==> src/rtl/csr_pkg.sv <==
// Shared CSR constants: addresses, access-op encoding, mstatus bit positions
// and the per-bit write/set/clear helper.
package csr_pkg;

  localparam logic [11:0] CSR_MSTATUS = 12'h300;

  typedef enum logic [1:0] {
    CSR_OP_NONE  = 2'b00,
    CSR_OP_WRITE = 2'b01,
    CSR_OP_SET   = 2'b10,
    CSR_OP_CLEAR = 2'b11
  } csr_op_e;

  localparam int MSTATUS_MIE    = 3;
  localparam int MSTATUS_MPIE   = 7;
  localparam int MSTATUS_MPP_LO = 11;
  localparam int MSTATUS_MPP_HI = 12;

  function automatic logic csr_apply(input csr_op_e op, input logic q, input logic d);
    case (op)
      CSR_OP_WRITE: csr_apply = d;
      CSR_OP_SET:   csr_apply = q | d;
      CSR_OP_CLEAR: csr_apply = q & ~d;
      default:      csr_apply = q;
    endcase
  endfunction

endpackage

==> src/rtl/csrfield.sv <==
// Single-bit CSR field with software write plus trap push / mret pop loads.
module csrfield (
  input  logic clk,
  input  logic rst_n,
  input  logic wr,
  input  logic wr_d,
  input  logic push,
  input  logic push_d,
  input  logic pop,
  input  logic pop_d,
  output logic q
);

  // Caller already resolves trap > mret > access; the order here just mirrors it.
  always_ff @(posedge clk or negedge rst_n) begin
    if (!rst_n)    q <= 1'b0;
    else if (push) q <= push_d;
    else if (pop)  q <= pop_d;
    else if (wr)   q <= wr_d;
  end

endmodule

==> src/rtl/csr_mstatus_stack.sv <==
// mstatus with a DEPTH-deep interrupt-enable stack: MIE on top, stack[0] is MPIE.
// Traps push, MRET pops, CSR accesses touch only the WMASK bits.
module csr_mstatus_stack
  import csr_pkg::*;
#(
  parameter logic [11:0] ADDRESS = CSR_MSTATUS,
  parameter int          DEPTH   = 1,
  parameter logic [31:0] WMASK   = 32'h0000_0088
) (
  input  logic             clk_i,
  input  logic             rst_i,
  input  logic             en_i,
  input  logic [11:0]      addr_i,
  input  logic [1:0]       op_i,
  input  logic [31:0]      wdata_i,
  input  logic             trap_i,
  input  logic             mret_i,
  output logic             ack_o,
  output logic [31:0]      value_o,
  output logic [DEPTH-1:0] stack_o,
  output logic [3:0]       level_o,
  output logic             overflow_o
);

  localparam logic [3:0] LVL_MAX = 4'(DEPTH);

  csr_op_e          op;
  logic             push, pop, acc;
  logic             mie;
  logic [DEPTH-1:0] stk;
  logic [DEPTH:0]   stk_up;   // {stack, MIE}: push source for stack[i] is stk_up[i]
  logic [DEPTH:0]   stk_dn;   // {1, stack}:   pop source for stack[i] is stk_dn[i+1]
  logic [3:0]       level_q;
  logic             ovf_q;
  logic             unused_wdata;

  assign op     = csr_op_e'(op_i);
  assign ack_o  = en_i && (addr_i == ADDRESS) && !trap_i;
  assign push   = trap_i;
  assign pop    = mret_i && !trap_i;
  // An acked access coinciding with MRET is still acked but has no effect.
  assign acc    = ack_o && !mret_i && (op != CSR_OP_NONE);
  assign stk_up = {stk, mie};
  assign stk_dn = {1'b1, stk};
  assign unused_wdata = ^wdata_i;

  csrfield u_mie (
    .clk    (clk_i),
    .rst_n  (rst_i),
    .wr     (acc && WMASK[MSTATUS_MIE]),
    .wr_d   (csr_apply(op, mie, wdata_i[MSTATUS_MIE])),
    .push   (push),
    .push_d (1'b0),
    .pop    (pop),
    .pop_d  (stk[0]),
    .q      (mie)
  );

  for (genvar i = 0; i < DEPTH; i++) begin : g_stk
    csrfield u_fld (
      .clk    (clk_i),
      .rst_n  (rst_i),
      .wr     (acc && WMASK[MSTATUS_MPIE] && (i == 0)),
      .wr_d   (csr_apply(op, stk[i], wdata_i[MSTATUS_MPIE])),
      .push   (push),
      .push_d (stk_up[i]),
      .pop    (pop),
      .pop_d  (stk_dn[i+1]),
      .q      (stk[i])
    );
  end

  always_ff @(posedge clk_i or negedge rst_i) begin
    if (!rst_i) begin
      level_q <= '0;
      ovf_q   <= 1'b0;
    end else if (push) begin
      if (level_q == LVL_MAX) ovf_q <= 1'b1;
      else                    level_q <= level_q + 4'd1;
    end else if (pop) begin
      if (level_q != 4'd0) level_q <= level_q - 4'd1;
    end else if (acc && (op == CSR_OP_CLEAR) && wdata_i[31]) begin
      ovf_q <= 1'b0;
    end
  end

  always_comb begin
    value_o                                = '0;
    value_o[MSTATUS_MIE]                   = mie;
    value_o[MSTATUS_MPIE]                  = stk[0];
    value_o[MSTATUS_MPP_HI:MSTATUS_MPP_LO] = 2'b11;
  end

  assign stack_o    = stk;
  assign level_o    = level_q;
  assign overflow_o = ovf_q;

endmodule

==> config.mk <==
export PLATFORM = asap7
export DESIGN_NAME = csr_mstatus_stack
export DESIGN_NICKNAME = d
export VERILOG_FILES = /design/src/rtl/csr_pkg.sv /design/src/rtl/csrfield.sv /design/src/rtl/csr_mstatus_stack.sv
export SDC_FILE = /design/constraint.sdc
export NUM_CORES = 1
export LEC_CHECK = 0
export BUFFER_PORTS_ARGS = -buffer_cell BUFx3_ASAP7_75t_R
export CAP_MARGIN = 10
export CORE_UTILIZATION = 39
export CORNER = WC
export CTS_CLUSTER_SIZE = 20
export DETAILED_ROUTE_END_ITERATION = 8
export GPL_ROUTABILITY_DRIVEN = 0
export GPL_TIMING_DRIVEN = 0
export PLACE_DENSITY = 0.86
export SLEW_MARGIN = 40
export SYNTH_ARGS = -nofsm -noshare
export SYNTH_HDL_FRONTEND = slang
export SYNTH_SLANG_ARGS = --single-unit
==> constraint.sdc <==
# times in ps, capacitances in fF
create_clock -name clk_i -period 560 [get_ports clk_i]
set_clock_uncertainty 10 [all_clocks]
set_input_delay 84 -clock clk_i [delete_from_list [all_inputs] [get_ports clk_i]]
set_output_delay 84 -clock clk_i [all_outputs]
set_load 5 [all_outputs]
After elaboration in Yosys (flattened, before gate mapping)
Index checks and enable logic that the tools add are counted.
{"block": "classes", "bitwise_logic": 6, "muxes": 16, "reduce_logical": 19, "addsub": 2, "n_eq_ne": 8}
{"cell": "$mux 4", "n": 4}
{"cell": "$eq 12x10->1 const B", "n": 1}
{"cell": "$mux 1", "n": 10}
{"cell": "$reduce_bool 2->1", "n": 4}
{"cell": "$logic_and 1x1->1", "n": 7}
{"cell": "$pmux 1 s3", "n": 2}
{"cell": "$reduce_and 3->1", "n": 2}
{"cell": "$reduce_bool 5->1", "n": 1}
{"cell": "$add 4x1->4 const B", "n": 1}
{"cell": "$eq 2x2->1 const B", "n": 2}
{"cell": "$eq 4x1->1 const B", "n": 1}
{"cell": "$ne 2x2->1 const B", "n": 2}
{"cell": "$reduce_bool 4->1", "n": 1}
{"cell": "$sub 4x1->4 const B", "n": 1}
{"cell": "$reduce_bool 3->1", "n": 1}
{"cell": "$and 1x1->1", "n": 2}
{"cell": "$eq 2x1->1 const B", "n": 1}
{"cell": "$logic_not 1->1", "n": 2}
{"cell": "$ne 2x1->1 const B", "n": 1}
{"cell": "$not 1->1", "n": 2}
{"cell": "$or 1x1->1", "n": 2}
{"cell": "$reduce_and 2->1", "n": 1}
{"block": "word_totals", "in_bits": 51, "elab_cells": 55, "register_bits": 7}

Depth between registers and ports, before layout
Gate-level depths: netlist (run 1).
{"block": "depth", "word_depth": 10, "mapped_depth": 7, "ltp_nobuf": 5}

By module
From an unflattened synthesis (run 1), not the netlist that was laid out.
{"block": "unflattened", "hier_cells": 113, "hier_area_um2": 11.270}
{"module": "csr_mstatus_stack", "area_per_inst_um2": 9.200, "n_inst": 1, "cells_per_inst": 95}
{"module": "csrfield", "area_per_inst_um2": 1.035, "n_inst": 2, "cells_per_inst": 9}

Least setup slack after synthesis (run 1)
OpenSTA, ideal clock, no wires.
{"block": "synth_path", "path_kind": "in2reg", "start": "input trap_i", "end": "register u_mie.q", "slack_ps": 198.0, "t_arrival_ps": 317.9, "stages": 6, "required_time_ps": 516.0, "cell_sequence": "BUFx6f -> OR4x1 -> OR3x1 -> OA31x2 -> NAND2x1 -> OA21x2"}
{"block": "synth_between", "elab_chain_len": 6, "elab_cells_between_ends": 10, "classes_between": "mux: 2; reduce/logical: 8"}
{"item": "start, declared", "line_no": "csr_mstatus_stack.sv:16", "text": "input logic trap_i,"}
{"item": "$logic_not 1->1", "line_no": "csr_mstatus_stack.sv:38, csr_mstatus_stack.sv:40"}
{"item": "$logic_and 1x1->1", "line_no": "csr_mstatus_stack.sv:38", "text": "assign ack_o = en_i && (addr_i == ADDRESS) && !trap_i;"}
{"item": "$logic_and 1x1->1 (2 in series)", "line_no": "csr_mstatus_stack.sv:42", "text": "assign acc = ack_o && !mret_i && (op != CSR_OP_NONE);"}
{"item": "$reduce_bool 3->1 (no source line)"}
{"item": "$reduce_and 2->1 (no source line)"}
{"item": "end signal, assigned", "line_no": "csrfield.sv:17", "text": "else if (push) q <= push_d;"}
{"item": "end signal, assigned", "line_no": "csrfield.sv:18", "text": "else if (pop) q <= pop_d;"}
{"item": "end signal, assigned", "line_no": "csrfield.sv:19", "text": "else if (wr) q <= wr_d;"}
{"item": "end, declared", "line_no": "csrfield.sv:11", "text": "output logic q"}
Parallel ways exist; a longest one is shown, timed or not.
A chain may end at the register's enable or synchronous reset.

Worst setup path in the final report (run 1)
{"block": "layout_path", "start": "input addr_i[0]", "end": "output ack_o"}
{"block": "layout_between", "elab_chain_len": 3}
{"item": "start, declared", "line_no": "csr_mstatus_stack.sv:13", "text": "input logic [11:0] addr_i,"}
{"item": "$eq 12x10->1", "line_no": "csr_mstatus_stack.sv:38"}
{"item": "$logic_and 1x1->1 (2 in series)", "line_no": "csr_mstatus_stack.sv:38"}
{"item": "end, declared", "line_no": "csr_mstatus_stack.sv:18", "text": "output logic ack_o,"}
Every way passes these cells.

==> run_results.csv, run 1 <==
group,metric,value,unit
timing,maxClockFrequency,2.549,GHz
global_routing,first_global_vias,969,
logic_synthesis,synth_compound_area_share,22.19,%
timing,slew_headroom,79.21,%
critical_path,critPathLaunchType,"primary input",
timing,final.period_utilization,70.05,%
logic_synthesis,postSynthAreaPerCell,0.1031,µm²
logic_synthesis,synth-seq-area-share,25.24,%
clock_tree,cts_hold_buffers,0,
logic_synthesis,post_synth_inst_count,102,
status,outcome,"complete, no violations",
routing,drt_iter0_drc,24,
worst_hold_path,worstHoldPathType,"in -> async",
timing,maxSlewViolCount,0,
logic_synthesis,synth_top_cell_by_area,"DFFASRHQNx1",
critical_path,worst_setup_path_end_kind,"primary output",
logic_synthesis,synth.cell_area,10.51,µm²
layout,finish.cell_count_without_fillers,206,
clock_tree,cts-resized-gates,0,
floorplanning,core_area,24.93,µm²
global_routing,gr-usage-m4,4.672,%
critical_path,worst_path_dominant_cell_family,"simple AND/OR/NAND/NOR gates",
routing,vias,955,
critical_path,critPathArrivalTime,298,ps
critical_path,cp_slowest_cell,"OR4x1",
critical_path,ordered_cell_list_for_the_critical_path,"BUFx3, OR4x1, OR4x1, NOR2x2, BUFx3",
global_routing,grt_max_degree,10,
placement,place_inst,202,
clock_tree,max-clock-path-buffers,2,
global_routing,grt_pass1_wl,367,µm
power_and_ir_drop,leakage,191.4,nW
layout,top_library_cells_by_usage_in_the_layout_fill_and_taps_aside,"BUFx2 (40), BUFx3 (29), TIELOx1 (28), INVx1 (13), TIEHIx1 (9)",
placement,place.detailed.hpwl,210.7,µm
clock_tree,tritoncts_clock_tree,"built",
logic_synthesis,synth_largest_type_area_fraction,25.24,%
routing,post_drt_via_cell_ratio,4.636,
layout,fin_area,15.92,µm²
clock_tree,htree_num_levels,1,
critical_path,worst-path-max-fanout,2,
layout,num-nets-final,222,
floorplanning,die-width,7.191,µm
clock_tree,worst_skew_pair.late_latency,54,ps
clock_tree,cts_root_buffer,"BUFx2",
routing,route.final.wire_length,226,µm
power_and_ir_drop,irDropWorstVdd,0.002429,V
routing,remaining_drc_errors,0,
routing,detailroute.wirelength.m3,106,µm
global_routing,groute.usage.overall,5.481,%
floorplanning,core.rowCount,18,
global_routing,grt_overflow_total,0,
layout,layout_commonest_cell,"BUFx2",
run,drv_cap,0,
timing,layout_min_cycle_time,392.3,ps
timing,grt_setup_unrepaired,"no",
logic_synthesis,yosys.area_share.simple,19.97,%
critical_path,worst-path-buf-inv,2,
global_routing,grt_util_m3,10.12,%
routing,route.layer.m2.wl,63,µm
timing,fin_setup_tns,0,ps
clock_tree,post_cts.repair.setup_buffers,0,
timing,worst-slew-pin-transition,66.54,ps
floorplanning,fp.dieH,7.191,µm
floorplanning,ios,90,
critical_path,worst-setup-path-type,"in -> out",
logic_synthesis,synth_register_bits,7,
logic_synthesis,yosys_warnings,1,
timing,timing.final.setup_violations,0,
logic_synthesis,synthDistinctLibCells,25,
timing,final_hold_viol_count,0,
placement,place_area,15.63,µm²
global_routing,grt_util_m2,8.782,%
logic_synthesis,dominant_combinational_cell_family_by_area_after_synthesis,"buffers and inverters",
clock_tree,cts_buffers,3,
routing,ant_nets_after_route,0,
logic_synthesis,adder_cell_share_of_the_synthesized_area,0,%
floorplanning,floorplan.die_area,51.71,µm²
layout,synthToLayoutAreaGrowth,51.46,%
power_and_ir_drop,powerDensity,5136,nW/µm²
routing,drt_first_pass_iters,2,
layout,fraction_of_layout_instances_using_a_drive_strength_above_1,45.88,%
routing,detail_route.wl_per_cell,1.097,µm
clock_tree,clock_sinks,7,
layout,layout_fillers,135,
logic_synthesis,synth_xor_area_share,0,%
floorplanning,initial_core_util,42.16,%
critical_path,max_stage_delay,76,ps
clock_tree,cts.clk_slew.worst_paths,22,ps
global_routing,global_route.peak_usage_layer,"M3",
layout,n_antenna_cell,0,
logic_synthesis,yosys-top-cells-area,"DFFASRHQNx1 (25%), BUFx2 (25%), AO21x1 (6.7%)",
placement,place.port_buffers,29,
routing,m4RoutedLength,34,µm
critical_path,required_time_worst_endpoint,466,ps
==> power breakdown <==
| group | internal, mW | switching, mW | total (mW) | leakage, nW |
|---|---|---|---|---|
| combinational | 0.0233 | 0.0312 | 0.0547 | 171 |
| sequential | 0.0157 | 0.00172 | 0.0175 | 17.0 |
| clock | 0.00557 | 0.00401 | 0.00959 | 3.77 |
==> state kept, by name, indices dropped and copies added, names as in the netlist <==
name / cells
overflow_o: 1
level_o: 4
u_mie.q: 1
g_stk.u_fld.q: 1
==> per-stage QoR <==
step           hold slack, ps  total power, mW  utilization, %  worst slack (ps)
3_3_place_gp            69.67          0.07134           62.69             167.7
3_5_place_dp            69.75          0.07206           62.69             167.2
6_report                9.569          0.08178           63.86             167.7
2_1_floorplan           45.75          0.06079               -             198.0
4_1_cts                 9.252          0.08163           63.86             166.8
5_1_grt                 7.853          0.08490           63.86             159.8
==> Yosys cell counts (all sizes together) <==
master	n
AND4	1
OA31	1
TIEHI	1
AO21	8
INV	13
AOI21	2
OAI21	2
AND5	1
AO221	1
OR4	3
DFFASRHQN	7
AO22	1
NOR2	4
OA211	2
AND3	4
AND2	2
TIELO	1
OA21	2
BUF	37
OR5	1
AO32	2
OR3	2
NAND2	4
==> kinds of logic (layout without fill, tap and decap cells) <==
logic type,count (synthesis),count (layout)
compound gates,21,21
buf+inv,50,83
flops,7,7
other cells,2,37
simple gates,22,22
==> worst paths after layout <==
| check | from | end | slack, ps | depth (start not counted) |
|---|---|---|---|---|
| worst max-delay path | addr_i[0] | ack_o | 168 | 5 |
| max in group asynchronous | rst_i | g_stk[0].u_fld.q | 515 | 1 |
| worst min-delay path | rst_i | level_o[1] | 10 | 1 |
| worst min register to register | overflow_o | overflow_o | 78 | 1 |
| min in group clk_i | trap_i | level_o[0] | 77 | 3 |
| worst max register to register | level_o[0] | level_o[1] | 245 | 6 |
==> per-layer routing <==
| metal | share of wire, % | vias to the layer above |
|---|---|---|
| M3 | 47 | 81 |
| M7 | 0 | - |
| M6 | 0 | 0 |
| M1 | - | 403 |
| M4 | 15 | 38 |
| M5 | 9.7 | 0 |
| M2 | 28 | 433 |
==> area by class of cell <==
type / count / area (µm²) / share of cell area (%)
multi-input cells: 43 / 4.432 / 27.84
plain buffers: 37 / 2.770 / 17.40
flip-flops and latches: 7 / 2.654 / 16.67
repair buffers: 29 / 2.537 / 15.93
tie cells: 37 / 1.618 / 10.16
well taps: 36 / 1.050 / 6.593
inverters: 13 / 0.5686 / 3.571
clock buffers: 4 / 0.2916 / 1.831
(Power assumes the default switching activity.)
==> run 2: changes to the inputs <==
CORE_UTILIZATION = 36   (was 39)
PLACE_DENSITY = 0.81   (was 0.86)
clock period = 385 ps   (was 560 ps; I/O delays follow)
==> run 2 against run 1 <==
Against the previous run:
- clock power increased by 44%
- sequential share of layout area down 0.14 points
- register-to-register slack lost 170 ps
- die area is 6.0% higher
- via count shrank 1.6%
- global-route usage decreased by 0.29 points
- critical path depth stayed put
- flip-flop and latch count stayed put
- count of clock-buffer cells in the layout is the same
- hold slack worse by 2.6 ps
- first-iteration DRC count increased by 4.2%
- combinational power up 45%
- critical path type unchanged
- largest power group unchanged
- highest routed layer unchanged
==> run_results.csv, run 2 (same netlist as run 1, synthesis figures left out) <==
group,metric,value,unit
status,outcome,"complete, no violations",
timing,final_hold_viol_count,0,
clock_tree,post_cts.repair.setup_buffers,0,
power_and_ir_drop,powerDensity,7396,nW/µm²
global_routing,first_global_vias,967,
layout,largest_register_ff_count,4,
power_and_ir_drop,leakage,192.3,nW
routing,m4RoutedLength,40,µm
critical_path,worst-path-max-fanout,2,
clock_tree,tritoncts_clock_tree,"built",
placement,place.port_buffers,29,
floorplanning,core_area,27.43,µm²
layout,fraction_of_layout_instances_using_a_drive_strength_above_1,46.20,%
critical_path,ordered_cell_list_for_the_critical_path,"BUFx3, OR4x1, OR4x1, NOR2x2, BUFx3",
critical_path,worst-setup-path-type,"in -> out",
clock_tree,cts.clk_slew.worst_paths,22,ps
layout,synthToLayoutAreaGrowth,52.71,%
floorplanning,die-width,7.403,µm
global_routing,groute.usage.overall,5.189,%
clock_tree,htree_num_levels,1,
routing,drt_first_pass_iters,2,
floorplanning,core.rowCount,19,
global_routing,grt_max_degree,10,
timing,maxClockFrequency,2.951,GHz
floorplanning,fp.dieH,7.403,µm
critical_path,worst_setup_path_end_kind,"primary output",
global_routing,grt_pass1_wl,360,µm
floorplanning,initial_core_util,38.33,%
routing,detail_route.wl_per_cell,1.067,µm
routing,ant_nets_after_route,0,
layout,top_library_cells_by_usage_in_the_layout_fill_and_taps_aside,"BUFx2 (41), BUFx3 (29), TIELOx1 (28), INVx1 (13), TIEHIx1 (9)",
clock_tree,cts-resized-gates,0,
critical_path,critPathArrivalTime,271,ps
power_and_ir_drop,irDropWorstVdd,0.003983,V
critical_path,worst_path_dominant_cell_family,"simple AND/OR/NAND/NOR gates",
layout,layout_commonest_cell,"BUFx2",
global_routing,grt_overflow_total,0,
timing,maxSlewViolCount,0,
timing,worst-slew-pin-transition,66.46,ps
routing,remaining_drc_errors,0,
layout,n_antenna_cell,0,
timing,fin_setup_tns,0,ps
clock_tree,cts_buffers,3,
run,drv_cap,0,
clock_tree,cts_hold_buffers,1,
timing,whs,6.961,ps
timing,slew_headroom,79.23,%
placement,place.detailed.hpwl,213.2,µm
clock_tree,worst_skew_pair.late_latency,53,ps
routing,post_drt_via_cell_ratio,4.498,
timing,final.period_utilization,88.03,%
routing,detailroute.wirelength.m3,95,µm
clock_tree,max-clock-path-buffers,2,
floorplanning,ios,90,
critical_path,max_stage_delay,76,ps
critical_path,required_time_worst_endpoint,317,ps
clock_tree,clock_sinks,7,
routing,vias,940,
clock_tree,cts_root_buffer,"BUFx2",
timing,timing.final.setup_violations,0,
routing,route.layer.m2.wl,59,µm
worst_hold_path,worstHoldPathType,"in -> async",
critical_path,critPathLaunchType,"primary input",
routing,drt_iter0_drc,25,
timing,grt_setup_unrepaired,"no",
floorplanning,floorplan.die_area,54.80,µm²
routing,route.final.wire_length,223,µm
timing,layout_min_cycle_time,338.9,ps
critical_path,cp_slowest_cell,"OR4x1",
layout,num-nets-final,223,
critical_path,worst-path-buf-inv,2,
run 2: cell count changes in the layout (fill, tap and decap cells not counted):
cell / previous run / this run
BUFx2: 40 / 41
run 2: final timing paths:
kind / start / endpoint / slack (ps) / cells past startpoint
max reg2reg: level_o[2] / level_o[2] / 71 / 5
max: addr_i[0] / ack_o / 46 / 5
min reg2reg: overflow_o / overflow_o / 75 / 1
min in group clk_i: trap_i / level_o[0] / 51 / 3
min: rst_i / level_o[2] / 7 / 2
max in group asynchronous: rst_i / g_stk[0].u_fld.q / 341 / 2
run 2: worst reg2reg max path: cells and delay by family, from the launching register on:
family / cells / stage delay (ps)
compound gates: 3 / 138
buf+inv: 2 / 78
flops: 1 / 82
run 2: metal layers:
metal	GRT usage (%)	part of all wire, %	up-vias
M1	-	-	405
M2	7.994	26	416
M3	9.849	43	84
M4	4.789	18	35
M5	3.263	12	0
M6	0	0	0
M7	0	0	-
run 2: final cells by class:
type | instances | area [µm²]
clock buffers | 4 | 0.2916
tie cells | 37 | 1.618
repair buffers | 30 | 2.610
fillers | 160 | 11.37
well taps | 38 | 1.108
inverters | 13 | 0.5686
multi-input cells | 43 | 4.432
plain buffers | 37 | 2.770
flip-flops and latches | 7 | 2.654
run 2: through the flow:
stage,setup slack (ps),power (mW),cells,area [µm²],util (%)
3_5_place_dp,21.88,0.1049,204,15.69,57.20
6_report,46.09,0.1187,209,16.05,58.53
3_3_place_gp,25.16,0.1037,204,15.69,57.20
5_1_grt,38.30,0.1237,209,16.05,58.53
4_1_cts,44.95,0.1190,209,16.05,58.53
2_1_floorplan,48.05,0.08835,137,12.04,-
run 2: power by group:
group	switching [mW]	internal, mW
registers	0.00265	0.0229
clock network	0.00565	0.00811
logic	0.0452	0.0340
total	0.0535	0.0650
==> run 3: changes to the inputs <==
CORE_UTILIZATION = 33   (was 36)
PLACE_DENSITY = 0.78   (was 0.81)
clock period = 300 ps   (was 385 ps; I/O delays follow)
==> run 3 against run 2 <==
Against the previous run:
- the run now ends with negative setup slack unresolved
- register-to-register slack lost 68 ps
- combinational power grew 57%
- setup slack lost 47 ps
- hold slack gained 13 ps
- critical path type unchanged
- highest routed layer unchanged
==> run_results.csv, run 3 (same netlist as run 1, synthesis figures left out) <==
group,metric,value,unit
critical_path,setup.reg_to_reg.worst_slack,4,ps
floorplanning,die-width,7.644,µm
layout,regArea,2.654,µm²
clock_tree,htree_num_levels,1,
critical_path,critPathArrivalTime,246,ps
critical_path,critPathMostFrequentCell,"OR4x1",
critical_path,required_time_worst_endpoint,245,ps
routing,remaining_drc_errors,0,
status,failed_checks,"negative setup slack",
critical_path,ordered_cell_list_for_the_critical_path,"BUFx12f, OR4x1, OR4x1, NOR2x2, BUFx6f",
global_routing,grt_pass1_wl,392,µm
timing,final_hold_viol_count,0,
placement,place.detailed.hpwl,223.8,µm
floorplanning,core_area,30.33,µm²
global_routing,global_route.peak_usage_layer,"M3",
global_routing,first_global_vias,964,
global_routing,groute.usage.overall,5.072,%
layout,num-nets-final,231,
clock_tree,tritoncts_clock_tree,"built",
power_and_ir_drop,powerDensity,10020,nW/µm²
routing,drt_iter0_drc,37,
global_routing,grt_max_degree,10,
timing,maxSlewViolCount,0,
critical_path,critPathLaunchType,"primary input",
floorplanning,fp.dieH,7.644,µm
power_and_ir_drop,report.power.total,0.1760,mW
global_routing,grt_overflow_total,0,
critical_path,reg2reg_to,"level_o[2]",
routing,detail_route.wl_per_cell,1.142,µm
critical_path,regToRegStartpoint,"level_o[3]",
critical_path,ff2ff_path_depth,4,
timing,grt_setup_unrepaired,"yes",
critical_path,worst_setup_path_end_kind,"primary output",
layout,top_library_cells_by_usage_in_the_layout_fill_and_taps_aside,"BUFx2 (45), TIELOx1 (28), BUFx3 (24), TIEHIx1 (9)",
floorplanning,ios,90,
critical_path,worst-setup-path-type,"in -> out",
routing,drt_first_pass_iters,3,
timing,worst-slew-pin-transition,62.94,ps
floorplanning,initial_core_util,34.66,%
status,outcome,"finished with violations",
timing,final.period_utilization,100.5,%
power_and_ir_drop,irDropWorstVdd,0.005266,V
routing,ant_nets_after_route,0,
clock_tree,max-clock-path-buffers,2,
layout,finish.cell_count_without_fillers,219,
layout,layout_commonest_cell,"BUFx2",
critical_path,worst-path-max-fanout,2,
routing,vias,1027,
layout,layout_fillers,180,
global_routing,gr-usage-m4,4.099,%
global_routing,grt_util_m2,8.115,%
run,drv_cap,0,
clock_tree,cts_buffers,3,
global_routing,grt_util_m3,10.19,%
layout,fraction_of_layout_instances_using_a_drive_strength_above_1,51.40,%
layout,synthToLayoutAreaGrowth,67.13,%
floorplanning,core.rowCount,20,
clock_tree,cts.clk_slew.worst_paths,22,ps
clock_tree,worst_skew_pair.late_latency,53,ps
clock_tree,cts_root_buffer,"BUFx2",
layout,largest_register_ff_count,4,
floorplanning,floorplan.die_area,58.43,µm²
routing,route.final.wire_length,250,µm
layout,layout.core_utilization,57.93,%
power_and_ir_drop,leakage,224.1,nW
critical_path,max_stage_delay,70,ps
layout,n_antenna_cell,0,
timing,fin_setup_tns,-1.369,ps
worst_hold_path,worstHoldPathType,"in -> async",
timing,layout_min_cycle_time,301.4,ps
critical_path,cp_slowest_cell,"OR4x1",
routing,post_drt_via_cell_ratio,4.689,
timing,postLayoutSetupSlackWorst,-1.369,ps
layout,multi_input_comb_area,4.432,µm²
timing,maxClockFrequency,3.318,GHz
timing,slew_headroom,80.33,%
clock_tree,clock_sinks,7,
placement,place_inst,206,
placement,place.port_buffers,29,
timing,timing.final.setup_violations,1,
[run 3: worst max-delay path: cells and delay by family]
family / cells / cell delay [ps]
and+or+nand+nor: 3 / 150
buffers and inverters: 2 / 50
[run 3: stage by stage]
stage / hold slack, ps / worst slack (ps) / cell area, µm²
6_report: 19.76 / -1.369 / 17.57
5_1_grt: 17.58 / -7.466 / 17.57
4_1_cts: 19.54 / -5.116 / 16.78
3_5_place_dp: 30.81 / -44.82 / 15.98
3_3_place_gp: 30.64 / -41.30 / 15.98
2_1_floorplan: 6.752 / -17.10 / 12.28
[run 3: area by class of cell]
type	count	area share (%)
Multi-Input combinational cell	43	25.23
Tap cell	40	6.639
Tie cell	37	9.212
Sequential cell	7	15.10
Inverter	13	3.900
Clock buffer	4	1.660
Buffer	35	16.51
Timing Repair Buffer	40	21.74
[run 3: routing by layer]
metal	share of wire, %	wire length (µm)
M2	29	72
M4	16	39
M3	46	114
M7	0	0
M6	0	0
M5	9.2	23
[run 3: power breakdown]
part	internal (mW)	switching [mW]	total, mW
sequential	0.0293	0.00382	0.0331
clock	0.0104	0.00730	0.0177
combinational	0.0593	0.0656	0.125
[run 3: what timing repair did]
| action | in CTS | in global routing |
|---|---|---|
| setup endpoints to repair | 6 | 8 |
| hold buffers | 2 | 0 |
| pin swaps | 4 | 3 |
| setup buffers | 3 | 6 |
| hold endpoints to repair | 7 | 0 |
| gates resized for setup | 8 | 10 |
[run 3: worst max path at each step]
stage,start,endpoint,cells after the start
2_1_floorplan,trap_i,u_mie.q,6
3_3_place_gp,addr_i[0],u_mie.q,6
6_report,addr_i[0],ack_o,5
3_5_place_dp,addr_i[0],u_mie.q,6
5_1_grt,addr_i[0],ack_o,5
4_1_cts,addr_i[5],ack_o,5
